--- src/rtl/alu_pkg.sv ---
// Shared definitions for the ALU issue/writeback stage: opcodes, FSM encoding,
// and the instruction word layout.
package alu_pkg;

  localparam int unsigned WIDTH    = 4;
  localparam int unsigned CNT_W    = 8;
  localparam int unsigned OP_W     = 3;
  localparam int unsigned RF_AW    = 2;
  localparam int unsigned RF_DEPTH = 4;
  localparam int unsigned INSTR_W  = 10;

  localparam logic [OP_W-1:0] OP_PASS = 3'b000;
  localparam logic [OP_W-1:0] OP_ADD  = 3'b001;
  localparam logic [OP_W-1:0] OP_SUB  = 3'b010;
  localparam logic [OP_W-1:0] OP_INC  = 3'b011;
  localparam logic [OP_W-1:0] OP_AND  = 3'b100;
  localparam logic [OP_W-1:0] OP_OR   = 3'b101;
  localparam logic [OP_W-1:0] OP_XOR  = 3'b110;
  localparam logic [OP_W-1:0] OP_NOT  = 3'b111;

  localparam int unsigned OPC_MSB = 9;
  localparam int unsigned OPC_LSB = 7;
  localparam int unsigned CIN_BIT = 6;
  localparam int unsigned RD_MSB  = 5;
  localparam int unsigned RD_LSB  = 4;
  localparam int unsigned RA_MSB  = 3;
  localparam int unsigned RA_LSB  = 2;
  localparam int unsigned RB_MSB  = 1;
  localparam int unsigned RB_LSB  = 0;

  typedef enum logic [1:0] {
    ST_IDLE = 2'd0,
    ST_EXEC = 2'd1,
    ST_RESP = 2'd2
  } state_e;

  // Field order mirrors the bit positions above.
  typedef struct packed {
    logic [OP_W-1:0]  opcode;
    logic             c_in;
    logic [RF_AW-1:0] rd;
    logic [RF_AW-1:0] ra;
    logic [RF_AW-1:0] rb;
  } instr_t;

endpackage

--- src/rtl/alu_regfile.sv ---
// 4-entry register file: two combinational read ports with load bypass,
// one write port where the ALU writeback beats a direct load.
module alu_regfile
  import alu_pkg::*;
#(
  parameter int unsigned WIDTH = alu_pkg::WIDTH
) (
  input  logic             clk,
  input  logic             rst_n,
  input  logic             ld_en,
  input  logic [1:0]       ld_addr,
  input  logic [WIDTH-1:0] ld_data,
  input  logic             wb_en,
  input  logic [1:0]       wb_addr,
  input  logic [WIDTH-1:0] wb_data,
  input  logic [1:0]       ra_addr,
  input  logic [1:0]       rb_addr,
  output logic [WIDTH-1:0] ra_data_c,
  output logic [WIDTH-1:0] rb_data_c
);

  logic [RF_DEPTH-1:0][WIDTH-1:0] rf_q;
  logic [RF_DEPTH-1:0][WIDTH-1:0] rf_d;

  // Writeback applied last so it overrides a same-address load.
  always_comb begin
    rf_d = rf_q;
    if (ld_en) rf_d[ld_addr] = ld_data;
    if (wb_en) rf_d[wb_addr] = wb_data;
  end

  always_ff @(posedge clk or negedge rst_n) begin
    if (!rst_n) rf_q <= '0;
    else        rf_q <= rf_d;
  end

  assign ra_data_c = (ld_en && (ld_addr == ra_addr)) ? ld_data : rf_q[ra_addr];
  assign rb_data_c = (ld_en && (ld_addr == rb_addr)) ? ld_data : rf_q[rb_addr];

endmodule

--- src/rtl/alu_issue_ctrl.sv ---
// Issue/writeback stage around an external combinational ALU:
// IDLE accepts and latches operands, EXEC captures the result, RESP hands it off.
module alu_issue_ctrl
  import alu_pkg::*;
#(
  parameter int unsigned WIDTH = alu_pkg::WIDTH,
  parameter int unsigned CNT_W = alu_pkg::CNT_W
) (
  input  logic             clk,
  input  logic             rst_n,
  input  logic             instr_valid,
  output logic             instr_ready,
  input  logic [9:0]       instr,
  input  logic             ld_en,
  input  logic [1:0]       ld_addr,
  input  logic [WIDTH-1:0] ld_data,
  output logic [WIDTH-1:0] alu_a,
  output logic [WIDTH-1:0] alu_b,
  output logic             alu_cin,
  output logic [2:0]       alu_opcode,
  input  logic [WIDTH-1:0] alu_result,
  input  logic             alu_zero,
  output logic             res_valid,
  input  logic             res_ready,
  output logic [WIDTH-1:0] res_data,
  output logic             res_zero,
  output logic [CNT_W-1:0] retired
);

  state_e state_q, state_d;
  instr_t instr_c;

  logic [WIDTH-1:0] alu_a_q, alu_a_d, alu_b_q, alu_b_d;
  logic             alu_cin_q, alu_cin_d;
  logic [2:0]       alu_opcode_q, alu_opcode_d;
  logic [1:0]       rd_q, rd_d;
  logic [WIDTH-1:0] res_data_q, res_data_d;
  logic             res_zero_q, res_zero_d;
  logic             res_valid_q, res_valid_d;
  logic             instr_ready_q, instr_ready_d;
  logic [CNT_W-1:0] retired_q, retired_d;
  logic             wb_en_c;
  logic [WIDTH-1:0] ra_data_c, rb_data_c;

  assign instr_c = instr_t'(instr);
  assign wb_en_c = (state_q == ST_EXEC);

  alu_regfile #(.WIDTH(WIDTH)) u_rf (
    .clk       (clk),
    .rst_n     (rst_n),
    .ld_en     (ld_en),
    .ld_addr   (ld_addr),
    .ld_data   (ld_data),
    .wb_en     (wb_en_c),
    .wb_addr   (rd_q),
    .wb_data   (alu_result),
    .ra_addr   (instr_c.ra),
    .rb_addr   (instr_c.rb),
    .ra_data_c (ra_data_c),
    .rb_data_c (rb_data_c)
  );

  always_ff @(posedge clk or negedge rst_n) begin
    if (!rst_n) state_q <= ST_IDLE;
    else        state_q <= state_d;
  end

  always_comb begin
    state_d = state_q;
    case (state_q)
      ST_IDLE: if (instr_valid) state_d = ST_EXEC;
      ST_EXEC: state_d = ST_RESP;
      ST_RESP: if (res_ready) state_d = ST_IDLE;
      default: state_d = ST_IDLE;
    endcase
  end

  // Handshake flags are decoded from the next state so they are registered Moore outputs.
  always_comb begin
    alu_a_d       = alu_a_q;
    alu_b_d       = alu_b_q;
    alu_cin_d     = alu_cin_q;
    alu_opcode_d  = alu_opcode_q;
    rd_d          = rd_q;
    res_data_d    = res_data_q;
    res_zero_d    = res_zero_q;
    retired_d     = retired_q;
    instr_ready_d = (state_d == ST_IDLE);
    res_valid_d   = (state_d == ST_RESP);
    case (state_q)
      ST_IDLE: begin
        if (instr_valid) begin
          alu_a_d      = ra_data_c;
          alu_b_d      = rb_data_c;
          alu_cin_d    = instr_c.c_in;
          alu_opcode_d = instr_c.opcode;
          rd_d         = instr_c.rd;
        end
      end
      ST_EXEC: begin
        res_data_d = alu_result;
        res_zero_d = alu_zero;
      end
      ST_RESP: begin
        if (res_ready) retired_d = retired_q + CNT_W'(1);
      end
      default: ;
    endcase
  end

  always_ff @(posedge clk or negedge rst_n) begin
    if (!rst_n) begin
      alu_a_q       <= '0;
      alu_b_q       <= '0;
      alu_cin_q     <= 1'b0;
      alu_opcode_q  <= '0;
      rd_q          <= '0;
      res_data_q    <= '0;
      res_zero_q    <= 1'b0;
      res_valid_q   <= 1'b0;
      instr_ready_q <= 1'b1;
      retired_q     <= '0;
    end else begin
      alu_a_q       <= alu_a_d;
      alu_b_q       <= alu_b_d;
      alu_cin_q     <= alu_cin_d;
      alu_opcode_q  <= alu_opcode_d;
      rd_q          <= rd_d;
      res_data_q    <= res_data_d;
      res_zero_q    <= res_zero_d;
      res_valid_q   <= res_valid_d;
      instr_ready_q <= instr_ready_d;
      retired_q     <= retired_d;
    end
  end

  assign alu_a       = alu_a_q;
  assign alu_b       = alu_b_q;
  assign alu_cin     = alu_cin_q;
  assign alu_opcode  = alu_opcode_q;
  assign res_data    = res_data_q;
  assign res_zero    = res_zero_q;
  assign res_valid   = res_valid_q;
  assign instr_ready = instr_ready_q;
  assign retired     = retired_q;

endmodule

--- config.mk ---
export PLATFORM = ihp-sg13g2
export DESIGN_NAME = alu_issue_ctrl
export DESIGN_NICKNAME = d
export VERILOG_FILES = /design/src/rtl/alu_pkg.sv /design/src/rtl/alu_regfile.sv /design/src/rtl/alu_issue_ctrl.sv
export SDC_FILE = /design/constraint.sdc
export NUM_CORES = 1
export LEC_CHECK = 0
export BUFFER_PORTS_ARGS = -buffer_cell sg13g2_buf_4
export CAP_MARGIN = 10
export CORE_MARGIN = 24
export CORE_UTILIZATION = 60
export CTS_BUF_LIST = sg13g2_buf_4
export DETAILED_ROUTE_END_ITERATION = 8
export PLACE_DENSITY = 0.88
export SYNTH_ARGS = -nofsm -noshare
export SYNTH_HDL_FRONTEND = slang
export SYNTH_SLANG_ARGS = --single-unit
--- constraint.sdc ---
create_clock -name clk -period 2.55 [get_ports clk]
set_clock_uncertainty 0.2 [all_clocks]
set_input_delay 0.255 -clock clk [delete_from_list [all_inputs] [get_ports clk]]
set_output_delay 0.255 -clock clk [all_outputs]
set_load 0.02 [all_outputs]
==> results.md, run 1 <==
* Initial Utilization at between 60% and 70%
* Clk pin slew, worst setup/hold paths at approximately 0.04 ns
* Sw frac at between 20% and 30%
* CTS tree: built
* Ant diodes at 0
* Fill count at approximately 270
* Pins over their fanout limit at 0
* Final GP Congestion at roughly 0.51
* Fin nets at 257
* First-pass GRT wire length at between 10,000 and 15,000 um
* Int Power at ~2.1 mW
* Post-Synthesis Cell Area at around 0.0042 mm^2
* CTS Buf Count at 9
* Required time of the critical path at around 2.5 ns
* Max Root-Sink Buffers at 2
* Cts repair resizes at 0
* Buffers on Ports at 52
* Relative max-transition margin at 82.5%
* Mapped Cells at 163
* Fmax at 0.680 GHz
* Syn_area_per_cell at between 20 and 30 um^2
* Top-area cell type share of the netlist area at between 50% and 60%
* NetSw at 0.654 mW
* Share of post-route cells with drive strength above 1 at 26.8%
* Die Height at 131 um
* Drt first pass iters at 4
* Comb power frac at 32.3%
* Root Driver: buf_4
* Die ar. at approximately 0.017 mm^2
* Most common library cell in the layout ignoring fill and taps: buf_4
* Aggregate global-route resource usage at ~6.2%
* Initial antenna violation count at 0
* Critical path peak fanout at 8
* Worst slew pin tran at 0.438 ns
* Via count at 1,461
* Clock latency on the worst-skew pair at roughly 0.23 ns
* Avg WL per Cell at 32.5 um
* Worst vdd ir at 5.53 mV
* Final setup vio count at 0
* Ports at 53
* Vias per cell at 6.32
* CTS Sinks at 46
* Cell variety after synth at 19
* Period utilization at 57.6%
* Startpoint Class: flip-flop
* Post-DP HPWL at ~6100 um
* Total overflow reported by the global router at 0
* Area leader, netlist: dfrbpq_1
* ANT nets after route at 0
* Horiz. Die Dim at about 130 um
* Synth warn at 1
* Status: complete, no violations
* CP Capture Type: flip-flop
* PD cells at 546 mW/mm^2
* Pins Over Slew Limit at 0
* Post-synthesis register bit count at 46
* Syn Nets at ~190
* Placed Cells incl. Taps at approximately 220
* Core area at approximately 0.0066 mm^2
* Leak pwr at roughly 130 nW
* Clock power frac at 10.3%
* Final Hold Viols at 0
* Layout area overhead at 22.0%
* Most frequent cells in the layout: buf_4, mux2_1, dfrbpq_1
* Pin count of the biggest net entering global routing at 9
* Post-Route Setup TNS at 0 ns
* Period minus WS final at between 1 and 1.5 ns
* Starting DRT DRC Count at 104
* Register area share after synthesis at a little over half
* Hold WC Path Type: primary input to flip-flop
* Largest cells by area after synthesis: dfrbpq_1, mux2_1, mux4_1
* H-tree depth at 3
* CP Class: flip-flop to flip-flop
* Cell Count, Final, Fillers Out at around 230
* Setup bufs post-CTS at 0
* Final wirelength at 7500 um
* RSZ-0062 raised after global routing: false
* Worst EP arrival at roughly 1.4 ns
* Sequential share of power at between 50% and 60%
* Vias in the first global route at between 1,500 and 2,000
* Max Cap Viol at 0
* Std cell rows at 21
* Tapcell Cnt at 0
* Remaining DRCs at 0
==> synthesized netlist by cell type <==
cell type	instances
and3_1	1
buf_1	1
buf_2	2
buf_8	2
dfrbpq_1	46
inv_1	8
mux2_1	59
mux4_1	8
nand2_1	4
nand2b_1	3
nand3_1	6
nand3b_1	1
nand4_1	1
nor2_1	2
nor3_1	5
nor4_2	1
o21ai_1	1
xnor2_1	10
xor2_1	2
==> critical path: stages (launching register included) <==
cell and delay (ns):
dfrbpq_1 0.21, nor2_1 0.08, nand2_1 0.28, inv_1 0.14
buf_1 0.23, mux2_1 0.21
==> worst paths after layout <==
| check | start | to | slack, ns | depth (start not counted) |
|---|---|---|---|---|
| max | res_valid | alu_a[3] | 1.08 | 5 |
| min | instr[4] | rd_q[0] | 0.02 | 2 |
| max reg2reg | res_valid | alu_a[3] | 1.08 | 5 |
| min reg2reg | retired[6] | retired[6] | 0.10 | 1 |
| max in group asynchronous | rst_n | u_rf.rf_q[7] | 1.60 | 3 |
| min in group asynchronous | rst_n | alu_opcode[0] | 0.04 | 1 |
==> state kept, by name, indices dropped and copies added (netlist names) <==
register	count
alu_a	4
alu_b	4
alu_cin	1
alu_opcode	3
instr_ready	1
rd_q	2
res_data	4
res_valid	1
res_zero	1
retired	8
state_q	1
u_rf.rf_q	16
==> per-stage QoR <==
step,hold WS (ns),utilization [%],area [um^2],power (mW),worst slack (ns)
after floorplan,0.120,-,4160,2.13,1.31
after global placement,0.0750,74.3,4900,2.47,1.13
after detailed placement,0.0922,74.3,4900,2.51,1.07
after CTS,0.00578,76.4,5040,2.79,1.08
after global routing,0.000731,76.9,5070,2.91,0.996
final,0.0154,76.9,5070,2.77,1.08
==> layer usage <==
layer / wire length [um] / GRT usage [%] / vias up
Metal5: 0 / 0 / -
Metal4: 61 / 0.0264 / 0
Metal3: 3310 / 9.66 / 14
Metal2: 4140 / 15.9 / 672
Metal1: - / - / 775
==> layout make-up <==
type | count | area [um^2] | share of cell area (%)
clock buffers | 9 | 131 | 2.58
clock inverters | 2 | 10.9 | 0.215
inverters | 8 | 43.5 | 0.859
multi-input cells | 104 | 1790 | 35.2
flip-flops and latches | 46 | 2250 | 44.4
repair buffers | 62 | 846 | 16.7
==> kinds of logic after synthesis <==
family	synth area share, %
DFF	54.2
buffers and inverters	2.79
AOI/OAI and AO/OA	0.218
xor gates and xnor gates	4.19
and+or+nand+nor	5.50
muxes	33.1
==> what timing repair did <==
item / in CTS / in global routing
hold buffers: 0 / 2
hold endpoints to repair: 0 / 2
setup endpoints to repair: 0 / 0
==> power by group through the flow <==
stage	sequential (mW)	combinational (mW)	clock, mW
after detailed placement	1.60	0.903	0
after global placement	1.58	0.882	0
after CTS	1.59	0.908	0.289
final	1.59	0.894	0.286
after global routing	1.62	0.969	0.318
after floorplan	1.65	0.474	0
No activity file was read; power rests on OpenSTA's default activity.
==> run 2, diff against run 1 <==
--- a/config.mk
+++ b/config.mk
@@ -5,13 +5,14 @@
 export SDC_FILE = /design/constraint.sdc
 export NUM_CORES = 1
 export LEC_CHECK = 0
+export ABC_AREA = 1
 export BUFFER_PORTS_ARGS = -buffer_cell sg13g2_buf_4
 export CAP_MARGIN = 10
 export CORE_MARGIN = 24
-export CORE_UTILIZATION = 60
+export CORE_UTILIZATION = 56
 export CTS_BUF_LIST = sg13g2_buf_4
 export DETAILED_ROUTE_END_ITERATION = 8
-export PLACE_DENSITY = 0.88
+export PLACE_DENSITY = 0.82
 export SYNTH_ARGS = -nofsm -noshare
 export SYNTH_HDL_FRONTEND = slang
 export SYNTH_SLANG_ARGS = --single-unit
==> constraint.sdc (replaced) <==
create_clock -name clk -period 1.4 [get_ports clk]
set_clock_uncertainty 0.2 [all_clocks]
set_input_delay 0.14 -clock clk [delete_from_list [all_inputs] [get_ports clk]]
set_output_delay 0.14 -clock clk [all_outputs]
set_load 0.02 [all_outputs]
==> results.md, run 2 <==
* Hold Slack at 0.0242 ns (+0.00881 ns)
* Share of post-route cells with drive strength above 1 at 19.3% (-7.6 points)
* Pin count of the biggest net entering global routing at 9 (unchanged)
* Ant diodes at 0 (unchanged)
* Critical path peak fanout at 4 (-4)
* Post-synth top flop: dfrbpq_1
* Vias per cell at 5.80 (-8.3%)
* Via count at 2,227 (+52%)
* Total overflow reported by the global router at 0 (unchanged)
* First-pass GRT wire length at 14,700 um (+26%)
* Syn Nets at 314 (+66%)
* Post-synthesis register bit count at 46 (unchanged)
* Fill count at 324 (+22%)
* Status: complete, no violations
* Period minus WS final at approximately 1.3 ns
* Remaining DRCs at 0 (unchanged)
* Starting DRT DRC Count at 203 (+95%)
* Worst reg2reg path depth at 7 (+2)
* PD cells at 873 mW/mm^2 (+60%)
* Leak pwr at 146 nW (+8.7%)
* Tapcell Cnt at 0 (unchanged)
* Worst slew pin tran at 0.224 ns (-0.214 ns)
* CP Class: primary input to flip-flop
* H-tree depth at 3 (unchanged)
* Layout area overhead at 29.2%
* Cell Count, Final, Fillers Out at 384 (+66%)
* Mapped Cells at 288 (+77%)
* Final setup vio count at 0 (unchanged)
* Register area share after synthesis at 51.5% (-2.7 points)
* Worst vdd ir at 6.88 mV (+24%)
* Max Root-Sink Buffers at 2 (unchanged)
* CTS tree: built
* Commonest cells post-synth: nand2_1, nand3_1, dfrbpq_1, a21oi_1, inv_1
* Die ar. at 0.0186 mm^2 (+8.0%)
* Most frequent cell after synthesis: nand2_1
* Setup slack after placement at 0.152 ns (-0.919 ns)
* Top-area cell type share of the netlist area at 51.5% (-2.7 points)
* Area leader, netlist: dfrbpq_1
* Max reg flops at 16 (unchanged)
* CTS Buf Count at 9 (unchanged)
* Largest cells by area after synthesis: dfrbpq_1, nand2_1, nand3_1
* Syn_area_per_cell at 15.2 um^2 (-40%)
* Fmax at about 0.79 GHz
* Horiz. Die Dim at 136 um (+3.9%)
* Initial antenna violation count at 0 (unchanged)
* Final wirelength at 9490 um (+26%)
* Root Driver: buf_4
* Placed Cells incl. Taps at 354 (+62%)
* Total power of the final layout at 4.93 mW (+78%)
* Clk pin slew, worst setup/hold paths at 0.04 ns (about the same)
* CP Capture Type: flip-flop
* Post-Synthesis Cell Area at 0.00437 mm^2 (+5.2%)
* Startpoint Class: primary input
* Aggregate global-route resource usage at 7.21% (+0.99 points)
* Synth warn at 1 (unchanged)
* Pins over their fanout limit at 0 (unchanged)
* Post-Route Setup TNS at 0 ns (unchanged)
* Core area at 0.00734 mm^2 (+11%)
* Required time of the critical path at 1.31 ns (-1.15 ns)
* Most common library cell in the layout ignoring fill and taps: nand2_1
* Pins Over Slew Limit at 0 (unchanged)
* Initial Utilization at 59.6% (-3.5 points)
* Buffers on Ports at 52 (unchanged)
* Cell variety after synth at 24 (+5)
* RSZ-0062 raised after global routing: false
* Avg WL per Cell at 24.7 um (-24%)
* Worst EP arrival at 1.17 ns (-0.21 ns)
* Max Cap Viol at 0 (unchanged)
* Final Hold Viols at 0 (unchanged)
* ANT nets after route at 0 (unchanged)
* Final worst slack at 0.139 ns (-0.942 ns)
* Vias in the first global route at 2,285 (+39%)
* Die Height at 136 um (+3.9%)
* Ports at 53 (unchanged)
* Biggest register: u_rf.rf_q
* Relative max-transition margin at 91.1% (+8.5 points)
* Hold WC Path Type: primary input to asynchronous set/reset pin
* Post-DP HPWL at 7240 um (+19%)
* Final GP Congestion at 0.513 (+0.16%)
* Fin nets at 410 (+60%)
* Most frequent cells in the layout: nand2_1, buf_4, nand3_1
* Period utilization at between 90% and 100%
* CTS Sinks at 46 (unchanged)
* Std cell rows at 22 (+4.8%)
* Drt first pass iters at 4 (unchanged)
* Clock latency on the worst-skew pair at 0.22 ns (about the same)
run 2: logic make-up (layout without fill, tap and decap cells):
kind of cell    Yosys count  count (layout)  share of synthesized area, %
simple gates            187             187                          35.0
flops                    46              46                          51.5
buf+inv                  22             118                          3.48
compound gates           15              15                          3.11
mux                      10              10                          4.23
xor+xnor                  8               8                          2.65
run 2: final timing paths:
path / startpoint / to / slack [ns]
min in group clk: ld_addr[0] / u_rf.rf_q[15] / 0.06
max in group asynchronous: rst_n / u_rf.rf_q[11] / 0.77
min reg2reg: retired[7] / retired[7] / 0.08
min: rst_n / retired[0] / 0.02
max: res_ready / retired[6] / 0.14
max reg2reg: res_valid / u_rf.rf_q[14] / 0.17
run 2: final cells by class:
type	instances	area (um^2)	share of cell area, %
Timing Repair Buffer	89	1180	20.9
Multi-Input combinational cell	220	1970	34.8
Clock inverter	2	10.9	0.193
Sequential cell	46	2250	39.9
Inverter	18	107	1.89
Clock buffer	9	131	2.31
run 2: power by group:
part           internal [mW]  switching (mW)
combinational          0.758           0.749
clock                  0.241           0.280
sequential              2.60           0.311
total                   3.59            1.34
run 2: stage by stage:
| stage | instance area (um^2) | util (%) |
|---|---|---|
| 3_5_place_dp | 5220 | 71.0 |
| 2_1_floorplan | 4370 | - |
| 4_1_cts | 5640 | 76.7 |
| 3_3_place_gp | 5220 | 71.0 |
| 6_report | 5650 | 76.9 |
| 5_1_grt | 5650 | 76.9 |
run 2: per-layer routing:
layer   up-vias  track usage [%]  wire length (um)
Metal4        3                0               349
Metal5        -                0                11
Metal3       54             11.0              4090
Metal2      990             18.7              5030
Metal1     1180                -                 -
run 2: timing repair:
action                                 in CTS  in global routing
setup buffers                               0                  2
setup endpoints to repair                   0                  2
endpoints found under the hold margin      31                  0
hold buffers                               17                  0
resized for setup                           0                  0
run 2: worst max-delay path: stages:
cell,delay (ns)
dlygate4sd3_1,0.35
buf_4,0.09
nand3_1,0.14
nor2_2,0.14
nand4_1,0.18
xnor2_1,0.13
